===== src/rtl/cdb_rr_arbiter.sv =====
// cdb_rr_arbiter: round-robin arbiter that drives the common data bus (CDB)
// from NUM_UNITS functional units.
//
// Each cycle at most one requesting unit is granted. Its payload is registered
// onto the CDB, so the broadcast appears one cycle after the transfer. The
// registered CDB feeds the reservation stations, the ROB and the rename stage.
//
// Handshake (req/grant): a unit holds req high with a stable payload until it
// sees grant high in the same cycle. req & grant at a rising clk edge is a
// transfer. The unit may drop or replace req on the following cycle. grant is
// combinational and one-hot. It is forced to zero during flush, cdbStall or
// reset.
//
// Optional feature, compile-time macro CDB_GRANT_COUNT_EN: adds the grantCount
// output, which holds one 16-bit saturating transfer counter per unit.
module cdb_rr_arbiter #(
    parameter int WIDTH     = 31,  // MSB index of result/target
    parameter int ROB       = 2,   // MSB index of ROB tag
    parameter int NUM_UNITS = 4    // number of requesting units (>= 2)
) (
    input  logic                           clk,
    input  logic                           resetN,
    input  logic                           flush,
    input  logic                           cdbStall,
    input  logic [NUM_UNITS-1:0]           req,
    input  logic [NUM_UNITS*(WIDTH+1)-1:0] unitResult,
    input  logic [NUM_UNITS*(ROB+1)-1:0]   unitRob,
    input  logic [NUM_UNITS*(WIDTH+1)-1:0] unitTarget,
    input  logic [NUM_UNITS-1:0]           unitIsControl,
    output logic [NUM_UNITS-1:0]           grant,
    output logic [WIDTH:0]                 cdbResult,
    output logic [ROB:0]                   cdbRob,
    output logic                           cdbValid,
    output logic [WIDTH:0]                 cdbTarget,
    output logic                           cdbIsControl
`ifdef CDB_GRANT_COUNT_EN
    ,
    output logic [NUM_UNITS*16-1:0]        grantCount
`endif
);

    localparam int PTR_W = (NUM_UNITS > 1) ? $clog2(NUM_UNITS) : 1;
    localparam logic [PTR_W-1:0] LAST_UNIT = PTR_W'(NUM_UNITS - 1);

    // Round-robin pointer: the unit that has first claim on the next grant.
    logic [PTR_W-1:0] ptr_q, ptr_d;

    // Registered CDB broadcast.
    logic [WIDTH:0]   cdb_result_q;
    logic [ROB:0]     cdb_rob_q;
    logic             cdb_valid_q;
    logic [WIDTH:0]   cdb_target_q;
    logic             cdb_is_control_q;

    // Winner of the current search.
    logic             xfer;
    logic [PTR_W-1:0] win_idx;
    logic [WIDTH:0]   win_result;
    logic [ROB:0]     win_rob;
    logic [WIDTH:0]   win_target;
    logic             win_is_control;

    // Search req from ptr_q upward with wrap-around. The first hit wins.
    always_comb begin
        int               idx;
        logic [PTR_W-1:0] cand;
        xfer    = 1'b0;
        win_idx = '0;
        grant   = '0;
        idx     = 0;
        cand    = '0;
        if (resetN && !flush && !cdbStall) begin
            for (int i = 0; i < NUM_UNITS; i++) begin
                idx = int'(ptr_q) + i;
                if (idx >= NUM_UNITS) begin
                    idx = idx - NUM_UNITS;
                end
                cand = PTR_W'(idx);
                if (!xfer && req[cand]) begin
                    xfer    = 1'b1;
                    win_idx = cand;
                end
            end
            if (xfer) begin
                grant[win_idx] = 1'b1;
            end
        end
    end

    // Select the winning unit's payload slices.
    always_comb begin
        win_result     = unitResult[int'(win_idx)*(WIDTH+1) +: (WIDTH+1)];
        win_rob        = unitRob[int'(win_idx)*(ROB+1) +: (ROB+1)];
        win_target     = unitTarget[int'(win_idx)*(WIDTH+1) +: (WIDTH+1)];
        win_is_control = unitIsControl[win_idx];
    end

    // Next pointer: one past the winner, wrapping explicitly so that
    // non-power-of-two unit counts stay in range.
    always_comb begin
        ptr_d = ptr_q;
        if (xfer) begin
            ptr_d = (win_idx == LAST_UNIT) ? '0 : win_idx + 1'b1;
        end
    end

    // Pointer register. xfer is already low under flush/stall, so it holds then.
    always_ff @(posedge clk or negedge resetN) begin
        if (!resetN) begin
            ptr_q <= '0;
        end else begin
            ptr_q <= ptr_d;
        end
    end

    // CDB output register. Flush beats stall, stall freezes the broadcast,
    // an idle cycle drops valid but keeps the data bits.
    always_ff @(posedge clk or negedge resetN) begin
        if (!resetN) begin
            cdb_result_q     <= '0;
            cdb_rob_q        <= '0;
            cdb_valid_q      <= 1'b0;
            cdb_target_q     <= '0;
            cdb_is_control_q <= 1'b0;
        end else if (flush) begin
            cdb_valid_q      <= 1'b0;
            cdb_is_control_q <= 1'b0;
        end else if (cdbStall) begin
            cdb_valid_q      <= cdb_valid_q;
            cdb_is_control_q <= cdb_is_control_q;
        end else if (xfer) begin
            cdb_valid_q      <= 1'b1;
            cdb_result_q     <= win_result;
            cdb_rob_q        <= win_rob;
            cdb_is_control_q <= win_is_control;
            // Target is only meaningful for control flow. Keep the last one otherwise.
            if (win_is_control) begin
                cdb_target_q <= win_target;
            end
        end else begin
            cdb_valid_q      <= 1'b0;
            cdb_is_control_q <= 1'b0;
        end
    end

    assign cdbResult    = cdb_result_q;
    assign cdbRob       = cdb_rob_q;
    assign cdbValid     = cdb_valid_q;
    assign cdbTarget    = cdb_target_q;
    assign cdbIsControl = cdb_is_control_q;

`ifdef CDB_GRANT_COUNT_EN
    logic [15:0] grant_cnt_q [NUM_UNITS];

    // Per-unit saturating transfer counters. Only reset clears them, not flush.
    always_ff @(posedge clk or negedge resetN) begin
        if (!resetN) begin
            for (int i = 0; i < NUM_UNITS; i++) begin
                grant_cnt_q[i] <= '0;
            end
        end else begin
            for (int i = 0; i < NUM_UNITS; i++) begin
                if (grant[i] && req[i] && (grant_cnt_q[i] != 16'hFFFF)) begin
                    grant_cnt_q[i] <= grant_cnt_q[i] + 16'd1;
                end
            end
        end
    end

    // Pack the counters onto the flat output bus, unit i at slice i.
    always_comb begin
        grantCount = '0;
        for (int i = 0; i < NUM_UNITS; i++) begin
            grantCount[i*16 +: 16] = grant_cnt_q[i];
        end
    end
`endif

endmodule


===== config.mk =====
export PLATFORM = ihp-sg13g2
export DESIGN_NAME = cdb_rr_arbiter
export DESIGN_NICKNAME = d
export VERILOG_FILES = /design/src/rtl/cdb_rr_arbiter.sv
export SDC_FILE = /design/constraint.sdc
export NUM_CORES = 1
export LEC_CHECK = 0
export ABC_AREA = 1
export BUFFER_PORTS_ARGS = -buffer_cell sg13g2_buf_2
export CAP_MARGIN = 20
export CORE_MARGIN = 20
export CORE_UTILIZATION = 35
export CTS_CLUSTER_SIZE = 8
export DETAILED_ROUTE_END_ITERATION = 7
export PLACE_DENSITY = 0.64
export SLEW_MARGIN = 30
export SYNTH_ARGS = -nofsm -noshare
export SYNTH_HDL_FRONTEND = slang
export SYNTH_SLANG_ARGS = --single-unit

===== constraint.sdc =====
create_clock -name clk -period 2.28 [get_ports clk]
set_input_delay 0.456 -clock clk [delete_from_list [all_inputs] [get_ports clk]]
set_output_delay 0.456 -clock clk [all_outputs]
set_load 0.02 [all_outputs]

# --- Word-level counts from Yosys, hierarchy flattened ---
# Cells that the tools add are included.
op_classes:
  add_sub_neg: 8
  mul: 1
  order_cmp: 11
  n_eq_ne: 2
  shift: 3
  muxes: 44
  bitwise_logic: 2
  n_reduce_logical: 13
ops:
  columns: ["cell", "count"]
  rows:
  - ["$shiftx 128x8->32", 2]
  - ["$mux 2", 15]
  - ["$mux 1", 21]
  - ["$lt 2x3->1 const B", 6]
  - ["$shiftx 12x5->3", 1]
  - ["$bmux 1 s2", 5]
  - ["$ge 3x3->1 const B", 3]
  - ["$mux 4", 2]
  - ["$sub 2x1->2 const B", 4]
  - ["$add 2x2->3 const B", 2]
  - ["$logic_and 1x1->1", 6]
  - ["$logic_not 1->1", 5]
  - ["$mul 2x2->4 const B", 1]
  - ["$reduce_and 4->1", 1]
  - ["$add 2x1->3 const B", 1]
  - ["$ge 2x3->1 const B", 1]
  - ["$reduce_and 3->1", 1]
  - ["$add 2x1->2 const B", 1]
  - ["$demux 1 s2", 1]
  - ["$eq 2x2->1 const B", 1]
  - ["$ge 2x1->1 const B", 1]
  - ["$ne 2x2->1 const B", 1]
  - ["$not 1->1", 2]
word_totals:
  register_bits: 71
  input_bits: 280
  wordCells: 90

# --- Depth between registers and ports, before layout ---
# Gate-level depths: netlist (run 1).
logic_depth:
  ltp_word: 26
  depth_mapped: 20
  mapped_depth_nobuf: 16

# --- Least setup slack after synthesis (run 1) ---
# No wires, ideal clock.
synth_timing:
  path_kind: "input to output"
  start: "in req[0]"
  end: "out grant[1]"
  arrival_time_ns: 1.414
  t_required_ns: 1.824
  slack_ns: 0.410
  path_stages: 11
  n_path_buf: 3
  path_cell_list: "inv_1 o21ai_1 nand2_1 nand2_1 nor2_1 nand2_1 buf_4 nand3_1 buf_2 buf_2 nor2_1"
synth_between:
  elab_chain_cells: 22
  word_cells_on_any_way: 34
synth_lines:
  columns: ["element", "line", "source"]
  rows:
  - ["start, declared", "25", "input logic [NUM_UNITS-1:0] req,"]
  - ["$bmux 1 s2", "79", "if (!xfer && req[cand]) begin"]
  - ["$mux 1 (implied by the code)", "79", null]
  - ["$mux 1", "79", null]
  - ["$mux 1", "72", "if (resetN && !flush && !cdbStall) begin"]
  - ["$logic_not 1->1", "79", null]
  - ["$logic_and 1x1->1", "79", null]
  - ["$mux 1", "79", null]
  - ["$mux 1", "72", null]
  - ["[... 6 more ...]", null, null]
  - ["$mux 2", "79", null]
  - ["$mux 2", "72", null]
  - ["$lt 2x3->1 (implied by the code) or $ge 2x1->1 (tied branches)", "85", "grant[win_idx] = 1'b1;"]
  - ["$logic_and 1x1->1 (implied by the code)", "85", null]
  - ["$mux 1 (implied by the code)", "85", null]
  - ["$demux 1 s2", "85", null]
  - ["$mux 4 (*)", "84", "if (xfer) begin"]
  - ["$mux 4 (*)", "72", null]
  - ["end, declared", "30", "output logic [NUM_UNITS-1:0] grant,"]
# Mark *: on every way between the ends. The rest lies on a longest branch, timed or not. The select of a mux whose other input is x is not followed.

# --- Worst setup path in the final report (run 1) ---
layout_timing:
  start: "reg ptr_q[0]"
  end: "out grant[2]"
layout_between:
  elab_chain_cells: 25
  word_cells_on_any_way: 53
layout_lines:
  columns: ["element", "line", "source"]
  rows:
  - ["start, declared", "46", "logic [PTR_W-1:0] ptr_q, ptr_d;"]
  - ["start signal, assigned", "112", "ptr_q <= ptr_d;"]
  - ["$ge 2x3->1 or $sub 2x1->2 (tied branches)", "75, 76", null]
  - ["$mux 2", "75", "if (idx >= NUM_UNITS) begin"]
  - ["$mux 2", "72", null]
  - ["$bmux 1 s2", "79", null]
  - ["$mux 1 (implied by the code)", "79", null]
  - ["$mux 1", "79", null]
  - ["$mux 1", "72", null]
  - ["$logic_not 1->1", "79", null]
  - ["[... 9 more ...]", null, null]
  - ["$mux 2", "79", null]
  - ["$mux 2", "72", null]
  - ["$lt 2x3->1 (implied by the code) or $ge 2x1->1 (tied branches)", "85", null]
  - ["$logic_and 1x1->1 (implied by the code)", "85", null]
  - ["$mux 1 (implied by the code)", "85", null]
  - ["$demux 1 s2", "85", null]
  - ["$mux 4 (*)", "84", null]
  - ["$mux 4 (*)", "72", null]
# Marked as above.

==> flow_results.org, run 1 <==
** Floorplanning
- The die covers between 40,000 and 50,000 sq um.
- Die boundary width :: 214 microns
- Standard-cell rows :: 45
- The initial utilization of the core area, before any placement, comes to 35.8%.
- The die is around 210 microns tall.
- Tapcells inserted :: 0
- After floorplanning, the core was sized to cover 29,500 sq um.
- In this run the count of I/O pins placed on the die edge is roughly 350.

** Global routing
- Via count of the first global-routing pass :: around 7,400
- The number of antenna violations at the first check in global routing came to 0.
- Overflow left after global routing :: 0
- Largest net degree at the start of global routing :: 17
- The first global-routing pass estimated 51.8 mm of wire.
- Global routing used between 10% and 20% of the available tracks across all layers.

** Worst setup path
- Req. time, crit path :: around 1800 ps
- Worst Path Max Fanout :: 8
- Grouping stages by cell kind, the critical path spends the most delay in simple AND/OR/NAND/NOR gates.
- Count of buffering cells on the critical path with inverters included :: 4
- STA classifies the critical path endpoint as an output port.
- Critical-path cell with the highest stage delay :: dfrbpq_2
- For the worst setup path, the data arrival time is roughly 1600 ps.
- Among the stages of the critical path, the cell type that occurs most often is nor2_2.
- Worst Setup Start Kind :: register
- Max incr delay on CP :: 220 ps
- Setup CP Type :: reg2out
- Walking the worst path, the cells encountered are buf_4 > nor2_2 > nor2_1 > nor2_2 > nor2_2 > nand2_1 > nand3_1 > nand2_2 > inv_4 > nand2_1 > inv_1 > buf_2.

** Yosys
- Number of synthesis warnings :: 1
- For this run, the register share of the synthesized area comes to between 30% and 40%.
- The number of nets handed over by synthesis was 1,176.
- Averaged over all synthesized cells, the footprint is approximately 12 sq um.
- After synthesis, the netlist uses 24 different library cells.
- Main flop type after synthesis :: dfrbpq_1
- Mapped Area :: 10,600 sq um
- Yosys reg bits :: 71
- After technology mapping, the gate count stands at 896.

** STA
- RSZ-0062 raised after global routing :: no
- The number of slew-limit violations in the final report is 0.
- Clock skew on the completed layout was measured at between 1.5 and 2 ps.
- Setup violations remaining at the end of the flow were counted as 0.
- Final worst path period share :: 91.2%
- Hold Worst Slack :: 289 ps
- The worst pin sits at a relative slew slack of 90.8%.
- Pins over their fanout limit :: 1
- At the pin with the least slew margin, the transition time is approximately 230 ps.
- Min Tclk post-route :: 2080 ps
- Accumulated negative setup slack :: 0 ps
- The final hold violation count came to 0.
- Max Freq :: 481 MHz

** Detailed routing
- For this run, design rule violations remaining after detail routing come to 0.
- After detailed routing, the average wire length per cell comes to 26.8 microns.
- Violation count after the first detailed-routing iteration :: 323
- DRT Pass-1 Iters :: 4
- Vias :: 6,969
- Routed Wire Length :: between 30 and 40 mm
- Once detail routing completed, the nets flagged for antenna violations numbered 0.
- Vias per Instance :: 5.26

** Hold path
- Class of the tightest hold or removal check :: reg2reg

** Layout
- N_diodes :: 0
- Counting the fill cells in the layout gives between 1,500 and 2,000.
- From synthesis to final layout, the design area changed by 40.2%.
- Summing all multi-input logic gate instances after layout gives 6070 sq um.
- Post-layout nets :: 1,598
- Cells with a size suffix above 1 make up 32.8% of the layout.
- Area taken by flip-flops and latches :: 3480 sq um

** CTS
- At the later pin of the worst-skew pair, clock insertion delay measures 290 ps.
- The number of clock buffers added by TritonCTS is 17.
- Clock buffer depth :: 2
- Number of clock sinks seen by CTS :: 71
- TritonCTS built the clock tree.
- Cell at the root of the clock tree :: buf_8
- The H-tree was split into 4 levels.
- Clock slew seen by the registers of the worst setup and hold paths :: 30 ps

** Placed design
- Input and output buffers added on the ports amount to around 350.
- At the end of routability-driven placement, the weighted congestion stood at 0.647.
- Post-detail-place hpwl :: 30.5 mm

** Outcome
- Status :: finished, violations left
- The final reports fail on max-fanout violations.

** Power
- Power density cells :: 451 nW/um^2
- Leak pwr :: 988 nW
- Across the VDD grid, the largest voltage drop is 13,300 uV.

** Run
- Across the run, the number of max-cap violations was 0.
## stage by stage
stage                     cells  utilization [%]  area (sq um)  total power [W]  worst slack, ps
after floorplan             896                -         10600          0.00414              410
after global placement     1294             47.3         13900          0.00512              120
after detailed placement   1294             47.3         13900          0.00515             62.3
after CTS                  1320             50.0         14700          0.00669             33.9
after global routing       1325             50.2         14800          0.00708             12.7
final                      1325             50.2         14800          0.00667              200
## metal layers
metal	up-vias	routed length, microns	global-route usage, %
Metal1	3763	-	-
Metal2	3111	16900	22.8
Metal3	95	18100	18.5
Metal4	0	539	0
Metal5	-	0	0
## power by group
| part | total (W) | internal (W) | switching [W] |
|---|---|---|---|
| Clock | 0.00151 | 0.00106 | 0.000448 |
| Combinational | 0.00262 | 0.00103 | 0.00159 |
| Sequential | 0.00255 | 0.00235 | 0.000199 |
## state kept, by name, summed over array words and instances (netlist names)
register / count
cdbIsControl: 1
cdbTarget: 32
cdbRob: 3
ptr_q: 2
cdbValid: 1
cdbResult: 32
## worst paths after layout
check | endpoint | cells past startpoint | start | slack, ps
worst max-delay path | grant[2] | 12 | ptr_q[0]$_DFFE_PN0P_ | 200
worst min-delay path | cdbTarget[25]$_DFFE_PN0P_ | 2 | cdbTarget[25]$_DFFE_PN0P_ | 290
worst max register to register | cdbResult[29]$_DFFE_PN0P_ | 15 | ptr_q[0]$_DFFE_PN0P_ | 300
worst min register to register | cdbTarget[25]$_DFFE_PN0P_ | 2 | cdbTarget[25]$_DFFE_PN0P_ | 290
max in group asynchronous | cdbTarget[4]$_DFFE_PN0P_ | 5 | resetN | 930
min in group asynchronous | cdbRob[0]$_DFFE_PN0P_ | 2 | resetN | 540
## kinds of logic after synthesis
| kind of cell | count (synthesis) | share of synthesized area [%] |
|---|---|---|
| and+or+nand+nor | 662 | 53.6 |
| DFF | 71 | 32.9 |
| AOI/OAI and AO/OA | 41 | 3.52 |
| buffers and inverters | 120 | 9.68 |
| xor gates and xnor gates | 2 | 0.275 |
## worst min-delay path: cells and delay by family (launching register included)
kind	cells	cell delay, ps
AND/OR/NAND/NOR	2	80
flip-flops	1	180
## final cells by class
cell class              count  share of cell area [%]
flip-flops and latches     71                    23.5
multi-input cells         705                    41.0
clock buffers              17                    5.06
repair buffers            472                    28.1
clock inverters             9                   0.331
inverters                  51                    1.95
## cells in the mapped netlist (all sizes together) (2+ instances only)
master | number | share of area, %
o21ai | 2 | 0.17
dfrbpq | 71 | 33
nand4 | 34 | 3.5
buf | 69 | 7.0
nand3 | 105 | 9.0
a21oi | 39 | 3.4
inv | 51 | 2.7
nor2 | 52 | 3.7
nand2b | 104 | 9.0
nor2b | 69 | 6.0
nand2 | 260 | 19
nor3 | 37 | 3.2
## layout by cell type (no fill, tap or decap), drive strengths merged
cell / count
a21oi: 39
and2: 1
buf: 489
dfrbpq: 71
inv: 60
nand2: 260
nand2b: 104
nand3: 105
nand4: 34
nor2: 52
nor2b: 69
nor3: 37
o21ai: 2
xnor2: 1
xor2: 1
## repair_timing
| action | in CTS | in global routing |
|---|---|---|
| hold endpoints to repair | 0 | 0 |
| pin swaps | 0 | 4 |
| hold buffers | 0 | 0 |
| gates resized for setup | 3 | 5 |
| setup buffers | 0 | 5 |
| setup endpoints to repair | 2 | 3 |
Note: power is estimated with default switching activity, not from simulation.
==> run 2: changes to the inputs <==
--- a/config.mk
+++ b/config.mk
@@ -13,6 +13,7 @@
 export CTS_CLUSTER_SIZE = 8
 export DETAILED_ROUTE_END_ITERATION = 7
 export PLACE_DENSITY = 0.64
+export SKIP_LAST_GASP = 1
 export SLEW_MARGIN = 30
 export SYNTH_ARGS = -nofsm -noshare
 export SYNTH_HDL_FRONTEND = slang
==> constraint.sdc (replaced) <==
create_clock -name clk -period 2.28 [get_ports clk]
set_input_delay 0.342 -clock clk [delete_from_list [all_inputs] [get_ports clk]]
set_output_delay 0.342 -clock clk [all_outputs]
set_load 0.02 [all_outputs]
==> run 2 against run 1 <==
  * Largest cell class unchanged
  * First-iteration DRC count fell by 15%
  * Combinational power barely moved
  * Worst setup slack worse by 29 ps
  * Via count rose by 0.11%
  * Total power barely moved
  * Sequential power barely moved
  * Sequential cell count stayed put
  * The flow still finishes with violations (max-fanout violations)
  * Global-route usage fell by 0.14 points
  * Cell area fell by 0.42%
  * Register-to-register slack worse by 110 ps
==> flow_results.org, run 2 (synthesis results as in run 1) <==
** CTS
- Cts bufs inserted :: 17
- Clk Latency, worst-skew pair :: around 300 ps
- The clock passes through at most 2 buffers.
- Number of H-tree levels :: 4
- After clock tree synthesis, the clock-pin slew on the worst setup and hold paths is 30 ps.
- Cell at the root of the clock tree :: buf_8
- CTS tree :: built
- Number of clock sinks seen by CTS :: 71

** Run
- Max-cap violations :: 0

** Floorplanning
- The die is 214 microns tall.
- In this run the standard cell core region covers slightly below 30,000 sq um.
- Pin placement for this block handled 353 I/O pins.
- In this run the horizontal extent of the chip is 214 microns.
- Across the placement rows, the number of tap cells is 0.
- For this configuration, the core starts out at a cell density of 35.8%.
- Die Outline Area :: 45,700 sq um
- Standard-cell rows :: 45

** Layout
- The multi-input combinational cells in the finished layout cover a total of 6070 sq um.
- Cells fill 50.0% of the core in the end.
- Area taken by flip-flops and latches :: 3480 sq um
- Post-layout nets :: 1,588
- Total non-filler cell area in the finished layout :: 14,700 sq um
- The area growth from synthesis to layout is 39.6%.
- Final-layout fill cell count :: 1,897
- Most common cell after layout, fill and taps aside :: buf_2
- N_diodes :: 0
- Share of cells above drive strength 1 :: 32.7%
- In the layout the commonest cells are 359 x buf_2, 220 x nand2_1, 105 x nand3_1.

** Worst setup path
- STA puts the critical path data required time at 1940 ps.
- The signal on the critical path passes through buf_2 > nor2_2 > nor2_1 > nor2_2 > nor2_2 > inv_1 > nand2_1 > nand3_1 > buf_4 > buf_2 > nor2_1 > buf_2.
- The slowest stage of the critical path belongs to the cell dfrbpq_1.
- Setup CP Type :: reg2out
- The critical path contains buffers and inverters numbering 5 combined.
- Grouping stages by cell kind, the critical path spends the most delay in simple AND/OR/NAND/NOR gates.
- STA classifies the critical path startpoint as a register.
- Data arrives at the worst endpoint at 1770 ps.
- Crit path capture type :: output port
- Along the worst path, the maximum fanout reaches 8.
- Max incr delay on CP :: 220 ps

** STA
- Total setup violations reported at the end of the flow :: 0
- Pins over their fanout limit :: 1
- Measured against its own limit, the worst slew margin works out to 90.6%.
- For this run, the top clock speed supported by timing is 474 MHz.
- RSZ-0062 raised after global routing :: no
- Final worst path period share :: 92.5%
- The smallest clock period supported by the final layout is computed as ~2100 ps.
- At the pin with the least slew margin, the transition time is approximately 240 ps.
- Hold Worst Slack :: 240 ps
- After routing, the total negative slack on setup checks comes to 0 ps.
- The final hold violation count is 0.
- Largest clock skew in the final design :: 2.29 ps
- The number of slew-limit violations in the final report was 0.

** Placed design
- Routability-driven placement finished with a final weighted congestion of roughly 0.64.
- Once detailed placement completed, the half-perimeter wirelength came to 30.0 mm.
- Summing all placed instances gives a cell area of 13,900 sq um.
- Buffers placed on the I/O ports in this run total 352.

** Detailed routing
- Once detail routing completed, the nets flagged for antenna violations numbered 0.
- Dividing the detail-routed via count by the number of cells gives 5.31.
- The routed layout has 6,977 vias.
- For this block, the initial DRC count from the detailed router was roughly 280.
- DRT Pass-1 Iters :: 4
- In the final routing, the length of wire on Metal2 measures ~17 mm.
- Wire segments on Metal4 add up to 275 microns in the final route.
- Dividing the detail-routed wire length by the instance count gives 26.5 microns.
- After detailed routing, the number of remaining DRC violations is 0.
- Metal3 wire length :: 17.9 mm
- The final layout contains routed wiring with a total length of 34.8 mm.

** Power
- The clock network accounts for 22.6% of the total power.
- Sequential power share :: 38.1%
- Total power for the finished layout comes to about 0.0067 W.
- Of the total power, the share spent switching nets is 33.1%.
- In this run the power density over the cells is 453 nW/um^2.
- In this run the static leakage power is 999 nW.
- Psw :: 0.00221 W
- Total internal power :: 0.00446 W
- Combinational group share of total power :: 39.3%
- The worst-case IR drop observed on VDD is 7650 uV.

** Global routing
- Via count of the first global-routing pass :: 7,441
- Aggregate global-route resource usage :: 10.1%
- Initial antenna violation count :: 0
- Entering global routing, the biggest net connects 17 pins.
- Global routing finished with a remaining overflow of 0.
- The first global-routing pass estimated 51.4 mm of wire.

** Outcome
- The final reports fail on max-fanout violations.
- Status :: finished, violations left

** Hold path
- Class of the tightest hold or removal check :: in2reg
run 2: changes by cell type in the layout (fill, tap and decap cells not counted):
cell,before,now
buf_1,104,96
buf_2,362,359
buf_8,5,7
buf_4,2,1
dfrbpq_1,70,71
dfrbpq_2,1,0
inv_2,0,1
inv_4,2,1
nor2_1,48,49
nor2_2,4,3
run 2: per-stage QoR:
step / worst slack [ps] / cells
floorplan: 638 / 896
global placement: 166 / 1288
detailed placement: 124 / 1288
CTS: 13.6 / 1314
global route: 3.16 / 1315
finish: 171 / 1315
run 2: power by group through the flow:
stage / Clock [W] / Combinational [W] / Sequential (W)
after detailed placement: 0 / 0.00261 / 0.00256
after floorplan: 0 / 0.00133 / 0.00281
after global routing: 0.00159 / 0.00290 / 0.00258
final: 0.00151 / 0.00262 / 0.00254
after global placement: 0 / 0.00259 / 0.00255
after CTS: 0.00153 / 0.00263 / 0.00255
run 2: worst register-to-register path: stages (launching register included):
cell and delay (ps):
dfrbpq_1 220, buf_2 150, nor2_2 60, nor2_1 120, nor2_2 90, nor2_2 80, inv_1 40, nand2_1 80
buf_1 180, nand4_1 200, nand3_1 90, nand2_2 140, nand2_2 170, buf_1 240, nand2_2 80, nand2_1 50
run 2: timing repair:
item | in CTS | in global routing
resized for setup | 2 | 3
hold buffers | 0 | 0
endpoints found under the setup margin | 2 | 18
pin swaps | 0 | 2
setup buffers | 0 | 1
run 2: layout make-up:
type                            instances  area share [%]
Clock buffer                           17            5.08
Clock inverter                          9           0.332
Inverter                               51            1.93
Multi-Input combinational cell        705            41.2
Sequential cell                        71            23.6
Timing Repair Buffer                  462            27.9
run 2: path summary, 6_finish.rpt:
check / start / end / slack [ps] / cells past startpoint
max: ptr_q[0]$_DFFE_PN0P_ / grant[1] / 170 / 12
min: cdbStall / cdbIsControl$_DFFE_PN0P_ / 240 / 3
max reg2reg: ptr_q[0]$_DFFE_PN0P_ / cdbTarget[20]$_DFFE_PN0P_ / 190 / 15
min reg2reg: cdbTarget[19]$_DFFE_PN0P_ / cdbTarget[19]$_DFFE_PN0P_ / 290 / 2
max in group asynchronous: resetN / cdbTarget[7]$_DFFE_PN0P_ / 780 / 6
min in group asynchronous: resetN / cdbResult[27]$_DFFE_PN0P_ / 270 / 1
run 2: layer usage:
| metal | GRT usage, % | part of all wire [%] |
|---|---|---|
| Metal5 | 0 | 0.17 |
| Metal4 | 0 | 0.79 |
| Metal3 | 18.4 | 51 |
| Metal2 | 22.3 | 48 |
